`src/rtl/adder_arbiter.sv`:
```
// adder_arbiter: round-robin arbiter sharing one external combinational adder
// between NREQ requesters. Each grant latches an operand pair, drives the
// shared adder from registers for one cycle, then presents the captured sum
// on a single response channel tagged with the requester id.
//
// Parameters:
//   NREQ   number of requesters (2..8)
//   WIDTH  operand width; sums are WIDTH+1 bits
//   IDW    requester id width (>= clog2(NREQ))
//
// Ports:
//   clk, rst_n             clock, synchronous active-low reset
//   req_valid[NREQ]        per-requester operand valid
//   req_ready[NREQ]        per-requester accept (one-hot or zero, IDLE only)
//   req_a, req_b           packed operands, requester i at [i*WIDTH +: WIDTH]
//   add_a, add_b           registered operands to the shared adder
//   add_out                shared adder result (carry in MSB)
//   resp_valid/resp_ready  response handshake
//   resp_sum, resp_id      captured sum and issuing requester id
//   op_count               completed-response counter (only with
//                          ADDER_ARBITER_STATS_EN defined)
//
// Optional feature macro: ADDER_ARBITER_STATS_EN
module adder_arbiter #(
    parameter int unsigned NREQ  = 4,
    parameter int unsigned WIDTH = 2,
    parameter int unsigned IDW   = 2
) (
    input  logic                    clk,
    input  logic                    rst_n,
    input  logic [NREQ-1:0]         req_valid,
    output logic [NREQ-1:0]         req_ready,
    input  logic [NREQ*WIDTH-1:0]   req_a,
    input  logic [NREQ*WIDTH-1:0]   req_b,
    output logic [WIDTH-1:0]        add_a,
    output logic [WIDTH-1:0]        add_b,
    input  logic [WIDTH:0]          add_out,
    output logic                    resp_valid,
    input  logic                    resp_ready,
    output logic [WIDTH:0]          resp_sum,
    output logic [IDW-1:0]          resp_id
`ifdef ADDER_ARBITER_STATS_EN
    ,
    output logic [7:0]              op_count
`endif
);

    localparam logic [1:0] S_IDLE = 2'd0;
    localparam logic [1:0] S_CALC = 2'd1;
    localparam logic [1:0] S_RESP = 2'd2;

    logic [1:0]       state;
    logic [1:0]       state_next;
    logic [IDW-1:0]   ptr;
    logic [IDW-1:0]   id_q;
    logic [IDW-1:0]   grant_id;
    logic [IDW-1:0]   scan_idx;
    logic [NREQ-1:0]  grant;
    logic             grant_found;
    logic [WIDTH-1:0] sel_a;
    logic [WIDTH-1:0] sel_b;

    // State register
    always_ff @(posedge clk) begin
        if (!rst_n) begin
            state <= S_IDLE;
        end else begin
            state <= state_next;
        end
    end

    // Next-state logic
    always_comb begin
        state_next = state;
        case (state)
            S_IDLE: begin
                if (grant_found) begin
                    state_next = S_CALC;
                end
            end
            S_CALC: begin
                state_next = S_RESP;
            end
            S_RESP: begin
                if (resp_ready) begin
                    state_next = S_IDLE;
                end
            end
            default: begin
                state_next = S_IDLE;
            end
        endcase
    end

    // Round-robin search: first valid requester at ptr, ptr+1, ... modulo NREQ
    always_comb begin
        grant       = '0;
        grant_id    = '0;
        grant_found = 1'b0;
        scan_idx    = '0;
        for (int unsigned k = 0; k < NREQ; k++) begin
            scan_idx = IDW'((32'(ptr) + k) % NREQ);
            if (!grant_found && req_valid[scan_idx]) begin
                grant_found = 1'b1;
                grant_id    = scan_idx;
            end
        end
        if (grant_found) begin
            grant[grant_id] = 1'b1;
        end
    end

    // Accept is only offered while idle; at most one op is ever in flight
    assign req_ready = (state == S_IDLE) ? grant : '0;

    // Operand select for the granted requester
    always_comb begin
        sel_a = '0;
        sel_b = '0;
        for (int unsigned i = 0; i < NREQ; i++) begin
            if (grant[i]) begin
                sel_a = req_a[i*WIDTH +: WIDTH];
                sel_b = req_b[i*WIDTH +: WIDTH];
            end
        end
    end

    // Datapath registers: operands, id, captured result, round-robin pointer.
    // add_a/add_b change only on a grant so the shared adder sees stable inputs.
    always_ff @(posedge clk) begin
        if (!rst_n) begin
            add_a    <= '0;
            add_b    <= '0;
            id_q     <= '0;
            ptr      <= '0;
            resp_sum <= '0;
            resp_id  <= '0;
        end else begin
            case (state)
                S_IDLE: begin
                    if (grant_found) begin
                        add_a <= sel_a;
                        add_b <= sel_b;
                        id_q  <= grant_id;
                    end
                end
                S_CALC: begin
                    resp_sum <= add_out;
                    resp_id  <= id_q;
                end
                S_RESP: begin
                    // Pointer moves past the requester just served
                    if (resp_ready) begin
                        ptr <= IDW'((32'(id_q) + 32'd1) % NREQ);
                    end
                end
                default: begin
                end
            endcase
        end
    end

    assign resp_valid = (state == S_RESP);

`ifdef ADDER_ARBITER_STATS_EN
    // Completed-response counter, wraps at 8 bits
    always_ff @(posedge clk) begin
        if (!rst_n) begin
            op_count <= '0;
        end else if (resp_valid && resp_ready) begin
            op_count <= op_count + 8'd1;
        end
    end
`endif

endmodule

```
`config.mk`:
```
export PLATFORM = asap7
export DESIGN_NAME = adder_arbiter
export DESIGN_NICKNAME = d
export VERILOG_FILES = /design/src/rtl/adder_arbiter.sv
export SDC_FILE = /design/constraint.sdc
export NUM_CORES = 1
export LEC_CHECK = 0
export BUFFER_PORTS_ARGS = -buffer_cell BUFx4_ASAP7_75t_R
export CAP_MARGIN = 20
export CORE_MARGIN = 1.5
export CORE_UTILIZATION = 43
export CORNER = WC
export DETAILED_ROUTE_END_ITERATION = 16
export PLACE_DENSITY = 0.7
export SETUP_SLACK_MARGIN = 50.0
export SLEW_MARGIN = 30
export SYNTH_ARGS = -nofsm -noshare
export SYNTH_HDL_FRONTEND = slang
export SYNTH_SLANG_ARGS = --single-unit
```
`constraint.sdc`:
```
# times in ps, capacitances in fF
create_clock -name clk -period 470 [get_ports clk]
set_input_delay 94 -clock clk [delete_from_list [all_inputs] [get_ports clk]]
set_output_delay 94 -clock clk [all_outputs]
set_load 5 [all_outputs]
```
==> results by stage, run 1 <==
Critical path:
- The capture point of the critical path is req_ready[0].
- The worst setup path is of the reg2out kind.
- The setup check on the worst reg-to-reg path leaves a slack of 65 ps.
- The worst setup path is launched from a flop.
- The worst register-to-register path ends at add_a[1]$_SDFFE_PN0P_.
- The cell with the biggest individual delay on the critical path is DFFHQNx1_ASAP7_75t_R.
- The signal arrival time at the worst endpoint is 385 ps.
- The critical path required time is 376 ps.
- The critical path goes through BUFx3, AO21x1, AO32x1, OAI21x1, NOR2x1, BUFx6f.
- The worst setup path is captured at a primary output.
- The reg-to-reg startpoint is ptr[1]$_SDFFE_PN0P_.
- The startpoint of the most critical setup path is ptr[1]$_SDFFE_PN0P_.
- The largest single stage delay on the critical path is 107 ps.
- The highest net fanout along the worst path is 6.
- The cell count of the worst reg-to-reg path is 8.

Flow run:
- Across the run, the number of max-cap violations was 0.

Route:
- The detailed router finished its first iteration with 13 violations.
- The detailed-route wire length per cell is 1.66 um.
- The remaining number of nets flagged by the antenna check after routing is 0.
- The amount of wire on M3 after detailed routing is 168 um.
- In the routed layout, each cell is associated on average with a via count of 6.01.
- For this block, the routed nets add up to 359 um of wire.
- In the routed design, unresolved DRC markers number 0.
- The first detailed-routing pass took 3 iterations.
- The number of vias after detailed routing is 1299.
- The M2 routed wirelength after detailed routing is 134 um.
- After detailed routing, the M4 layer carries 34 um of wire.

Floorplanning:
- The width of the die is 9.02 um.
- The effective utilization at floorplan is 45.8%.
- In this run the vertical extent of the chip is 9.02 um.
- The die footprint is 81.3 um^2.
- The number of cell rows is 21.
- The area of the core is 34.0 um^2.
- Pin placement for this block handled 40 I/O pins.

Finish:
- The net count of the finished layout is 201.
- The repair_antennas step left the layout with diodes totalling 0.
- The share of the core filled with cells is 61.6%.
- The post-route netlist has 50.6% of its cells at a drive strength greater than 1.
- Compared with the post-synthesis result, the final layout area differs by 34.5%.

Clock network:
- The number of buffers added to fix hold violations after cts is 0.
- The number of levels the H-tree was split into is 1.
- The clock passes through at most 2 buffers.
- The clock latency on the worst-skew pair is 68 ps.
- CTS placed an instance of BUFx2_ASAP7_75t_R at the clock tree root.
- Counting every sink on the clock net gives 15.
- The clock transition at the registers of the reported paths is 51 ps.
- TritonCTS built the clock tree.
- The number of buffers created by CTS is 3.

Global routing:
- The M2 track demand over resource is 11.4%.
- The global-route track usage on M3 is 11.5%.
- The via count of the first global-routing pass is 1317.
- The first global-routing pass estimated 579 um of wire.
- M3 is the most crowded layer.
- The overflow left after global routing is 0.
- Global routing consumed, on the M4 layer, 2.17% of the routing resources.
- Entering global routing, the biggest net connects 16 pins.
- Global routing used 5.71% of the available tracks.

Pwr:
- Cell internal power was estimated by the tool at 80.2 uW.
- The switching share of total power is 29.2%.
- The proportion of power drawn by the clock network is 29.1%.
- The total leakage power is 282 nW.
- The power density over the cells is 5430 mW/mm^2.
- Across the VDD grid, the largest voltage drop is 1.99 mV.
- The portion of total power attributed to sequential cells is 32.1%.
- Summing internal, switching and leakage power gives 114 uW.
- Per report_power, the combinational group accounts for 38.8% of the total.
- The analysis attributes to net switching a power of 33.2 uW.

STA:
- The worst pin sits at a relative slew slack of 73.8%.
- Subtracting the final worst setup slack from the clock period gives 479 ps.
- The number of hold violations in the final report is 0.
- The maximum clock frequency is 2090 MHz.
- Setup repair after global routing could not meet its margin everywhere.
- Once routing completed, OpenROAD measured the worst setup slack at -8.67 ps.
- The max-slew violation total from the final report is 0.
- The slew at the pin with the worst max-slew slack is 83.9 ps.
- The worst path uses 102% of the clock period.
- On the final layout, the worst clock skew is 6.19 ps.
- Setup violations remaining at the end of the flow were counted as 1.

Status:
- The run finished, with violations left.
- The checks that failed: negative setup slack.

Synthesis:
- The total number of yosys warnings is 1.
- The post-synthesis sequential element count is 15.
- After synthesis, flip-flops and latches occupy 28.1% of the total area.
- The count of distinct cell types in the synthesized netlist is 25.
- The average instance in the mapped netlist occupies 0.117 um^2.
- The synthesized net count is 159.
- Synthesis produced 133 cells.
- The cell area that synthesis handed to floorplanning was 15.6 um^2.

Place:
- The global placement routability congestion is 0.512.
- The post-DP HPWL is 287 um.
- The count of port buffers added during placement is 39.

Worst hold path:
- The classification of the worst-slack hold path is in2reg.
==> layer usage <==
layer,vias to the layer above,part of all wire [%]
M5,0,6.1
M6,0,0
M1,535,-
M7,-,0
M4,21,9.5
M3,78,47
M2,665,37
==> kinds of logic after synthesis <==
group,share of synthesized area [%]
compound gates,36.7
xor+xnor,1.03
flops,28.1
buf+inv,17.8
simple gates,16.4
==> worst min path at each step <==
| stage | depth (start not counted) | from | endpoint | slack [ps] |
|---|---|---|---|---|
| after floorplan | 2 | resp_ready | state[1]$_SDFFE_PN0P_ | 111 |
| after global placement | 1 | id_q[0]$_SDFFE_PN0P_ | ptr[0]$_SDFFE_PN0P_ | 118 |
| after detailed placement | 1 | id_q[0]$_SDFFE_PN0P_ | ptr[0]$_SDFFE_PN0P_ | 122 |
| after CTS | 3 | resp_ready | state[1]$_SDFFE_PN0P_ | 69 |
| after global routing | 3 | resp_ready | state[1]$_SDFFE_PN0P_ | 64 |
| final | 3 | resp_ready | state[1]$_SDFFE_PN0P_ | 69 |
==> cell usage in the layout, fill, tap and decap left out, types with 3 or more instances in the layout <==
master | Yosys | final
INVx1_ASAP7_75t_R | 18 | 18
NOR2x1_ASAP7_75t_R | 3 | 3
BUFx4_ASAP7_75t_R | 0 | 35
AO21x1_ASAP7_75t_R | 19 | 18
OAI21x1_ASAP7_75t_R | 4 | 4
OA211x2_ASAP7_75t_R | 13 | 13
AND3x1_ASAP7_75t_R | 5 | 5
OA21x2_ASAP7_75t_R | 4 | 4
AOI21x1_ASAP7_75t_R | 4 | 4
BUFx2_ASAP7_75t_R | 10 | 14
OR2x2_ASAP7_75t_R | 4 | 4
OR3x1_ASAP7_75t_R | 5 | 5
AO22x1_ASAP7_75t_R | 6 | 6
NAND2x1_ASAP7_75t_R | 3 | 3
DFFHQNx1_ASAP7_75t_R | 15 | 15
AND2x2_ASAP7_75t_R | 5 | 5
BUFx6f_ASAP7_75t_R | 6 | 5
BUFx3_ASAP7_75t_R | 0 | 4
==> cell type report <==
type,count,area [um^2]
clock buffer,4,0.656
multi-input combinational,82,8.44
timing repair buffer,55,5.45
fill,199,13.0
tap,42,1.22
inverter,18,0.787
sequential,15,4.37
==> metrics by stage <==
| stage | TNS (ps) | setup slack (ps) | area [um^2] | hold slack (ps) | cells |
|---|---|---|---|---|---|
| after floorplan | 0 | 78.7 | 15.6 | 111 | 133 |
| after global placement | 0 | 32.3 | 19.0 | 118 | 199 |
| after detailed placement | 0 | 30.8 | 19.0 | 122 | 199 |
| after CTS | -9.13 | -9.13 | 20.8 | 68.6 | 215 |
| after global routing | -35.1 | -20.7 | 20.9 | 64.4 | 216 |
| final | -8.67 | -8.67 | 20.9 | 68.5 | 216 |
==> sequential cells by signal, indices dropped and copies added, names as in the netlist <==
| register | count |
|---|---|
| resp_sum | 3 |
| add_a | 2 |
| add_b | 2 |
| id_q | 2 |
| ptr | 2 |
| resp_id | 2 |
| state | 2 |
==> timing repair <==
item                                    in CTS  in global routing
setup buffers                               12                  1
cloned                                       0                  0
pin swaps                                    3                  1
gates resized for setup                     11                  1
endpoints found under the setup margin       5                  5
==> Yosys cell counts <==
cell type | n | area share [%]
DFFHQNx1_ASAP7_75t_R | 15 | 28
BUFx12f_ASAP7_75t_R | 1 | 1.7
BUFx6f_ASAP7_75t_R | 6 | 5.6
OAI21x1_ASAP7_75t_R | 4 | 3.0
AND2x2_ASAP7_75t_R | 5 | 2.8
AND3x2_ASAP7_75t_R | 1 | 0.66
AO21x1_ASAP7_75t_R | 19 | 11
INVx1_ASAP7_75t_R | 18 | 5.1
OR2x2_ASAP7_75t_R | 4 | 2.2
NAND2x1_ASAP7_75t_R | 3 | 1.7
BUFx2_ASAP7_75t_R | 10 | 4.7
AND3x1_ASAP7_75t_R | 5 | 2.8
NOR2x1_ASAP7_75t_R | 3 | 1.7
OR4x1_ASAP7_75t_R | 1 | 0.66
AOI22x1_ASAP7_75t_R | 1 | 0.94
AOI21x1_ASAP7_75t_R | 4 | 3.0
NAND3x1_ASAP7_75t_R | 1 | 1.0
XOR2x2_ASAP7_75t_R | 1 | 1.0
AO22x1_ASAP7_75t_R | 6 | 5.1
OA21x2_ASAP7_75t_R | 4 | 2.6
AO221x1_ASAP7_75t_R | 1 | 0.94
OA211x2_ASAP7_75t_R | 13 | 9.7
OR3x1_ASAP7_75t_R | 5 | 2.8
AO32x1_ASAP7_75t_R | 1 | 0.75
BUFx4f_ASAP7_75t_R | 1 | 0.75
==> power by group through the flow <==
stage | combinational (mW) | sequential, mW | clock [mW]
4_1_cts | 0.0442 | 0.0365 | 0.0331
5_1_grt | 0.0462 | 0.0367 | 0.0340
3_3_place_gp | 0.0409 | 0.0381 | 0
2_1_floorplan | 0.0342 | 0.0377 | 0
6_report | 0.0441 | 0.0365 | 0.0331
3_5_place_dp | 0.0410 | 0.0381 | 0
==> worst max-delay path: cells and delay by family (launching register included) <==
family | cells | cell delay [ps]
DFF | 1 | 107
and+or+nand+nor | 1 | 22
buffers and inverters | 2 | 84
AOI/OAI and AO/OA | 3 | 105
No activity file was read; power rests on OpenSTA's default activity.
==> run 2, diff against run 1 <==
--- a/config.mk
+++ b/config.mk
@@ -8,10 +8,10 @@
 export BUFFER_PORTS_ARGS = -buffer_cell BUFx4_ASAP7_75t_R
 export CAP_MARGIN = 20
 export CORE_MARGIN = 1.5
-export CORE_UTILIZATION = 43
+export CORE_UTILIZATION = 40
 export CORNER = WC
 export DETAILED_ROUTE_END_ITERATION = 16
-export PLACE_DENSITY = 0.7
+export PLACE_DENSITY = 0.66
 export SETUP_SLACK_MARGIN = 50.0
 export SLEW_MARGIN = 30
 export SYNTH_ARGS = -nofsm -noshare
==> results by stage, run 2 (synthesis gave the netlist of run 1 again) <==
STA:
- The relative max-transition margin is 76.8% (was 73.8%).
- Setup repair after global routing missed its margin: yes (unchanged).
- The part of the cycle the worst path needs is 102% (about the same).
- The total of endpoints with negative setup slack in the final report was 3 (was 1).
- The post-layout worst setup margin is -10.0 ps (was -8.67 ps).
- The time the worst path needs with I/O delays and setup was 480 ps (was 479 ps).
- The slew at the pin with the worst max-slew slack was 74.4 ps (was 83.9 ps).
- The number of hold violations in the final report is 0 (unchanged).
- The final setup TNS is -15.2 ps (was -8.67 ps).
- The max-slew violation total from the final report is 0 (unchanged).
- The maximum clock frequency is 2080 MHz (was 2090 MHz).
- The post-route clock skew is 6.88 ps (was 6.19 ps).

Finish:
- The leading cell type in the layout, fill and taps excluded is BUFx4_ASAP7_75t_R (unchanged).
- Commonest cells after routing, fill and taps aside: BUFx4_ASAP7_75t_R (35), AO21x1_ASAP7_75t_R (18), INVx1_ASAP7_75t_R (17) (was BUFx4_ASAP7_75t_R (35), INVx1_ASAP7_75t_R (18), AO21x1_ASAP7_75t_R (18)).
- The number of flip-flops in the largest register is 3 (unchanged).
- The antenna diode count was 0 (unchanged).
- The register with the most flip-flops is resp_sum (unchanged).
- The growth of design area from synthesis to finish is 35.9% (was 34.5%).
- The fraction of layout instances using a drive strength above 1 is 51.1% (was 50.6%).
- The number of filler instances in the final layout was 206 (was 199).
- The final net count is 201 (unchanged).

Critical path:
- The capture instance of the worst register-to-register path was add_b[1]$_SDFFE_PN0P_ (was add_a[1]$_SDFFE_PN0P_).
- The highest net fanout along the worst path came to 5 (was 6).
- The kind of start point of the critical path is a flop (unchanged).
- The capturing element type of the critical path is a primary output (unchanged).
- The cell count of the worst reg-to-reg path is 9 (was 8).
- The signal arrival time at the worst endpoint is 386 ps (was 385 ps).
- The critical path required time is 376 ps (about the same).
- The worst-case register-to-register setup slack is 35 ps (was 65 ps).
- The worst setup path category was reg2out (unchanged).
- The reg-to-reg startpoint was ptr[1]$_SDFFE_PN0P_ (unchanged).

Floorplanning:
- The die footprint was 85.4 um^2 (was 81.3 um^2).
- The number of cell rows is 22 (was 21).
- The I/O pin count came to 40 (unchanged).
- The y dimension of the die is 9.24 um (was 9.02 um).
- The width of the die was 9.24 um (was 9.02 um).
- The effective utilization at floorplan is 42.2% (was 45.8%).
- The area of the core is 36.9 um^2 (was 34.0 um^2).

Global routing:
- The first-pass GRT wire length was 600 um (was 579 um).
- The overflow left after global routing is 0 (unchanged).
- The via count of the first global-routing pass is 1285 (was 1317).
- The largest net degree at the start of global routing came to 16 (unchanged).
- The total routing usage reported by global routing is 5.43% (was 5.71%).

Status:
- Failing checks: negative setup slack (unchanged).
- Status: finished with violations (unchanged).

Route:
- The wire length reported by the detailed router is 372 um (was 359 um).
- The number of vias after detailed routing was 1312 (was 1299).
- The number of search-and-repair iterations in the first detailed-routing pass came to 3 (unchanged).
- The DRC violations left is 0 (unchanged).
- The remaining number of nets flagged by the antenna check after routing is 0 (unchanged).
- The starting DRC count in detailed routing came to 77 (was 13).
- The detailed-route wire length per cell is 1.71 um (was 1.66 um).
- The vias per cell is 6.02 (was 6.01).

Worst hold path:
- The classification of the worst-slack hold path is in2reg (unchanged).
- The cell depth of the worst min-delay path is 3 (unchanged).
- The endpoint of the worst hold path is state[1]$_SDFFE_PN0P_ (unchanged).
- The source of the worst hold timing path is resp_ready (unchanged).

Clock network:
- The clock latency on the worst-skew pair is 68 ps (about the same).
- The number of buffers added to fix hold violations after cts is 0 (unchanged).
- The number of buffers created by CTS was 3 (unchanged).
- The maximum number of buffers from clock root to sink was 2 (unchanged).
- The clock net sink count is 15 (unchanged).
- The clock transition at the registers of the reported paths is 51 ps (about the same).
- The TritonCTS clock tree is done (unchanged).
- The number of levels the H-tree was split into is 1 (unchanged).
- The clock root buffer was BUFx2_ASAP7_75t_R (unchanged).

Pwr:
- The largest voltage drop on the vdd net is 1.99 mV (about the same).
- The power density over the cells came to 5380 mW/mm^2 (was 5430 mW/mm^2).
- The total leakage power is 292 nW (was 282 nW).
- The overall power consumption is 114 uW (about the same).

Place:
- The post-DP HPWL is 287 um (about the same).
- The count of port buffers added during placement is 39 (unchanged).
- The global placement routability congestion was 0.530 (was 0.512).

Flow run:
- The number of violations of the max-capacitance limit is 0 (unchanged).
run 2: cell types whose count changed in the layout (fill, tap and decap cells not counted):
cell,previous run,this run
INVx2_ASAP7_75t_R,0,1
INVx1_ASAP7_75t_R,18,17
BUFx6f_ASAP7_75t_R,5,7
BUFx2_ASAP7_75t_R,14,12
run 2: power breakdown:
group / switching [mW] / total [mW] / internal, mW
clock: 0.0111 / 0.0329 / 0.0218
combinational: 0.0207 / 0.0445 / 0.0236
sequential: 0.00159 / 0.0364 / 0.0347
total: 0.0333 / 0.114 / 0.0802
run 2: cell type report:
type / count / area (um^2) / share of cell area [%]
Inverter: 18 / 0.802 / 3.79
Timing Repair Buffer: 55 / 5.60 / 26.5
Clock buffer: 4 / 0.656 / 3.10
Sequential cell: 15 / 4.37 / 20.7
Multi-Input combinational cell: 82 / 8.44 / 39.9
Tap cell: 44 / 1.28 / 6.06
run 2: stage by stage:
step	util (%)	area, um^2	hold WS (ps)	setup WS, ps	std cells
finish	57.4	21.2	67.3	-10.0	218
global route	57.4	21.2	65.6	-20.7	218
CTS	56.4	20.8	68.1	-13.6	214
detailed placement	51.5	19.0	117	28.5	200
floorplan	-	15.6	111	78.7	133
global placement	51.5	19.0	117	31.9	200
run 2: layer usage:
metal | track usage, % | vias up | wire, um
M7 | 0 | - | 0
M6 | 0 | 0 | 0
M5 | 1.66 | 0 | 13
M4 | 1.89 | 19 | 29
M3 | 10.5 | 70 | 177
M2 | 12.2 | 688 | 151
M1 | - | 535 | -
run 2: critical path: stages (launching register included):
cell	delay (ps)
DFFHQNx1_ASAP7_75t_R	107
BUFx3_ASAP7_75t_R	49
AO21x1_ASAP7_75t_R	33
AO32x1_ASAP7_75t_R	48
OAI21x1_ASAP7_75t_R	25
NOR2x1_ASAP7_75t_R	23
BUFx6f_ASAP7_75t_R	34
run 2: how the worst max path moves through the flow:
| stage | start | endpoint | depth (start not counted) |
|---|---|---|---|
| floorplan | req_valid[1] | req_ready[2] | 5 |
| global placement | req_valid[2] | req_ready[0] | 6 |
| detailed placement | req_valid[2] | req_ready[0] | 6 |
| CTS | ptr[1]$_SDFFE_PN0P_ | req_ready[0] | 6 |
| global route | ptr[1]$_SDFFE_PN0P_ | req_ready[0] | 6 |
| finish | ptr[1]$_SDFFE_PN0P_ | req_ready[0] | 6 |
run 2: timing repair:
action	4_1_cts	5_1_grt
setup endpoints to repair	5	9
pin swaps	9	9
gates resized for setup	17	2
setup buffers	10	4
==> run 3, diff against run 2 <==
--- a/config.mk
+++ b/config.mk
@@ -5,13 +5,13 @@
 export SDC_FILE = /design/constraint.sdc
 export NUM_CORES = 1
 export LEC_CHECK = 0
+export ABC_AREA = 1
 export BUFFER_PORTS_ARGS = -buffer_cell BUFx4_ASAP7_75t_R
 export CAP_MARGIN = 20
 export CORE_MARGIN = 1.5
 export CORE_UTILIZATION = 40
 export CORNER = WC
 export DETAILED_ROUTE_END_ITERATION = 16
-export PLACE_DENSITY = 0.66
 export SETUP_SLACK_MARGIN = 50.0
 export SLEW_MARGIN = 30
 export SYNTH_ARGS = -nofsm -noshare
==> results by stage, run 3 <==
Status:
- Status: finished with violations (unchanged).
- Failing checks: negative setup slack (unchanged).

Finish:
- The leading cell type in the layout, fill and taps excluded is BUFx4_ASAP7_75t_R (unchanged).
- The growth of design area from synthesis to finish came to 46.3% (was 35.9%).
- The summed area of non-filler cells in the final layout is 30.2 um^2 (was 21.2 um^2).
- The post-route non-filler standard cell count came to 305 (was 218).
- The register with the most flip-flops was resp_sum (unchanged).
- The final net count is 280 (was 201).
- The antenna diode count came to 0 (unchanged).
- The share of the core filled with cells is 60.4% (was 57.4%).
- The number of filler instances in the final layout was 282 (was 206).
- The fraction of layout instances using a drive strength above 1 came to 52.2% (was 51.1%).
- Commonest cells after routing, fill and taps aside: BUFx4_ASAP7_75t_R (35), INVx1_ASAP7_75t_R (32), BUFx2_ASAP7_75t_R (25) (was BUFx4_ASAP7_75t_R (35), AO21x1_ASAP7_75t_R (18), INVx1_ASAP7_75t_R (17)).
- The number of flip-flops in the largest register came to 3 (unchanged).

Synthesis:
- The top flip-flop cell by instance count after synthesis is DFFHQNx1_ASAP7_75t_R (unchanged).
- The most instantiated library cell after synthesis is INVx1_ASAP7_75t_R (was AO21x1_ASAP7_75t_R).
- Top cells by area in the synthesized netlist: DFFHQNx1_ASAP7_75t_R (21%), NOR2x1_ASAP7_75t_R (11%), OAI21x1_ASAP7_75t_R (9.6%), INVx1_ASAP7_75t_R (7.2%), NAND2x1_ASAP7_75t_R (5.9%) (was DFFHQNx1_ASAP7_75t_R (28%), AO21x1_ASAP7_75t_R (11%), OA211x2_ASAP7_75t_R (9.7%), BUFx6f_ASAP7_75t_R (5.6%), AO22x1_ASAP7_75t_R (5.1%)).
- The post-synthesis cell type with the largest combined area is DFFHQNx1_ASAP7_75t_R (unchanged).
- The fraction of the yosys area taken by sequential cells is 21.2% (was 28.1%).
- The count of distinct cell types in the synthesized netlist is 25 (unchanged).
- The proportion of synthesized flip-flops having asynchronous set or reset is 0% (unchanged).
- The synthesized net count is 205 (was 159).
- The post-synthesis sequential element count is 15 (unchanged).
- The cell area after synthesis came to 20.7 um^2 (was 15.6 um^2).
- List of most frequent post-synthesis cells: INVx1_ASAP7_75t_R (34), NOR2x1_ASAP7_75t_R (27), OAI21x1_ASAP7_75t_R (17) (was AO21x1_ASAP7_75t_R (19), INVx1_ASAP7_75t_R (18), DFFHQNx1_ASAP7_75t_R (15)).
- The total number of yosys warnings was 1 (unchanged).
- The mean instance size in the synthesized netlist is 0.115 um^2 (was 0.117 um^2).
- The synthesized instance count is 179 (was 133).
- The fraction of post-synthesis cell area in the top cell type by area came to 21.2% (was 28.1%).

Floorplanning:
- The y dimension of the die is 10.2 um (was 9.24 um).
- The I/O pin count is 40 (unchanged).
- The effective utilization at floorplan is 41.3% (was 42.2%).
- The die footprint is 104 um^2 (was 85.4 um^2).
- The area of the core came to 50.0 um^2 (was 36.9 um^2).
- The number of cell rows came to 26 (was 22).
- The width of the die is 10.2 um (was 9.24 um).

Clock network:
- The clock root buffer is BUFx2_ASAP7_75t_R (unchanged).
- The clock net sink count came to 15 (unchanged).
- The clock latency on the worst-skew pair was 67 ps (was 68 ps).
- The TritonCTS clock tree is done (unchanged).
- The maximum number of buffers from clock root to sink is 2 (unchanged).
- The number of buffers created by CTS is 3 (unchanged).
- The number of levels the H-tree was split into came to 1 (unchanged).
- The clock transition at the registers of the reported paths is 49 ps (was 51 ps).
- The number of buffers added to fix hold violations after cts is 0 (unchanged).

Route:
- The detailed-route wire length per cell is 1.47 um (was 1.71 um).
- The DRC violations left is 0 (unchanged).
- The starting DRC count in detailed routing is 14 (was 77).
- The remaining number of nets flagged by the antenna check after routing is 0 (unchanged).
- The number of search-and-repair iterations in the first detailed-routing pass came to 2 (was 3).
- The vias per cell is 5.43 (was 6.02).
- The number of vias after detailed routing came to 1657 (was 1312).
- The wire length reported by the detailed router is 447 um (was 372 um).

Critical path:
- The delay contributed by the slowest stage of the critical path was 106 ps (was 107 ps).
- The highest net fanout along the worst path is 4 (was 5).
- Cell-by-cell trace of the critical path: BUFx3, XOR2x2, OAI21x1, NAND2x1, BUFx3, AOI21x1, NAND2x1, NAND2x2, NAND2x2, NOR2x2, BUFx6f (was BUFx3, AO21x1, AO32x1, OAI21x1, NOR2x1, BUFx6f).
- The worst setup path category is reg2out (unchanged).
- The buffering stage count on the worst path with inverters included is 3 (was 2).
- The family with the most delay on the worst path was simple AND/OR/NAND/NOR gates (was compound AO/OA/AOI/OAI gates).
- The cell with the biggest individual delay on the critical path was DFFHQNx1_ASAP7_75t_R (unchanged).
- The signal arrival time at the worst endpoint is 514 ps (was 386 ps).
- The number of stages on the worst setup path is 11 (was 6).
- The critical path required time is 376 ps (about the same).
- The cell count of the worst reg-to-reg path is 13 (was 9).
- The kind of start point of the critical path was a flop (unchanged).
- The capturing element type of the critical path is a primary output (unchanged).

Flow run:
- The number of violations of the max-capacitance limit is 0 (unchanged).

STA:
- Setup repair after global routing missed its margin: yes (unchanged).
- The number of hold violations in the final report is 0 (unchanged).
- The post-route clock skew is 6.87 ps (was 6.88 ps).
- The post-layout worst setup margin came to -137 ps (was -10.0 ps).
- The time the worst path needs with I/O delays and setup came to 607 ps (was 480 ps).
- The total of endpoints with negative setup slack in the final report is 9 (was 3).
- The part of the cycle the worst path needs was 129% (was 102%).
- The relative max-transition margin was 71.3% (was 76.8%).
- The maximum clock frequency was 1650 MHz (was 2080 MHz).
- The final setup TNS is -798 ps (was -15.2 ps).
- The max-slew violation total from the final report came to 0 (unchanged).
- The slew at the pin with the worst max-slew slack is 92.0 ps (was 74.4 ps).

Global routing:
- The largest net degree at the start of global routing is 12 (was 16).
- The overflow left after global routing came to 0 (unchanged).
- The via count of the first global-routing pass is 1733 (was 1285).
- The total routing usage reported by global routing came to 5.63% (was 5.43%).
- The first-pass GRT wire length is 758 um (was 600 um).

Pwr:
- The total leakage power is 402 nW (was 292 nW).
- The power density over the cells is 5230 mW/mm^2 (was 5380 mW/mm^2).
- The largest voltage drop on the vdd net is 1.95 mV (was 1.99 mV).

Worst hold path:
- The cell depth of the worst min-delay path is 2 (was 3).
- The classification of the worst-slack hold path is in2reg (unchanged).

Place:
- The total cell area at the placement stage is 28.2 um^2 (was 19.0 um^2).
- The count of port buffers added during placement is 39 (unchanged).
- The cell count after placement came to 294 (was 200).
- The post-DP HPWL is 379 um (was 287 um).
- The global placement routability congestion was 0.528 (was 0.530).
- The worst setup slack before clock tree synthesis was -76.2 ps (was 28.5 ps).
[run 3: worst reg2reg max path: stages, from the launching register on]
cell                  delay [ps]
DFFHQNx1_ASAP7_75t_R         105
BUFx2_ASAP7_75t_R             56
NOR2x1_ASAP7_75t_R            35
OAI21x1_ASAP7_75t_R           39
NAND2x2_ASAP7_75t_R           25
BUFx3_ASAP7_75t_R             33
NAND2x1_ASAP7_75t_R           17
NAND2x1_ASAP7_75t_R           23
NAND2x2_ASAP7_75t_R           25
BUFx2_ASAP7_75t_R             32
BUFx3_ASAP7_75t_R             41
AND3x4_ASAP7_75t_R            49
NOR2x1_ASAP7_75t_R            18
AOI21x1_ASAP7_75t_R           18
[run 3: per-layer routing]
layer | vias up | wire (um) | track usage, %
M1 | 708 | - | -
M2 | 858 | 154 | 10.5
M3 | 61 | 228 | 12.3
M4 | 30 | 35 | 2.44
M5 | 0 | 29 | 1.99
M6 | 0 | 0 | 0
M7 | - | 0 | 0
[run 3: worst paths after layout]
| check | from | end | slack (ps) |
|---|---|---|---|
| max reg2reg | ptr[0]$_SDFFE_PN0P_ | add_a[1]$_SDFFE_PN0P_ | -68 |
| min | add_out[1] | resp_sum[1]$_SDFFE_PN0P_ | 67 |
| max | ptr[0]$_SDFFE_PN0P_ | req_ready[2] | -137 |
| min reg2reg | id_q[0]$_SDFFE_PN0P_ | id_q[0]$_SDFFE_PN0P_ | 96 |
[run 3: cells by family (layout without fill, tap and decap cells)]
kind of cell,count (synthesis),in the layout,synth area share [%]
buffers and inverters,40,114,11.1
AND/OR/NAND/NOR,74,74,39.9
AO/OA/AOI/OAI,47,47,25.4
flip-flops,15,15,21.2
XOR/XNOR,3,3,2.40
[run 3: what timing repair did]
action	CTS	global route
endpoints found under the setup margin	11	10
cloned	1	0
gates resized for setup	25	3
setup buffers	3	3
pin swaps	15	3
[run 3: area by class of cell]
type	count	area [um^2]	area share, %
Multi-Input combinational cell	124	14.8	49.0
Timing Repair Buffer	75	7.22	23.9
Sequential cell	15	4.37	14.5
Inverter	35	1.66	5.50
Tap cell	52	1.52	5.01
Clock buffer	4	0.656	2.17
[run 3: stage by stage]
| stage | total power, mW | hold slack [ps] |
|---|---|---|
| detailed placement | 0.121 | 96.4 |
| global placement | 0.120 | 97.1 |
| global route | 0.164 | 61.3 |
| finish | 0.158 | 67.2 |
| CTS | 0.157 | 66.7 |
| floorplan | 0.0989 | 93.0 |
[run 3: where the power goes]
| part | internal (mW) | switching, mW |
|---|---|---|
| sequential | 0.0363 | 0.00243 |
| clock | 0.0218 | 0.0107 |
| combinational | 0.0403 | 0.0463 |
| total | 0.0985 | 0.0594 |
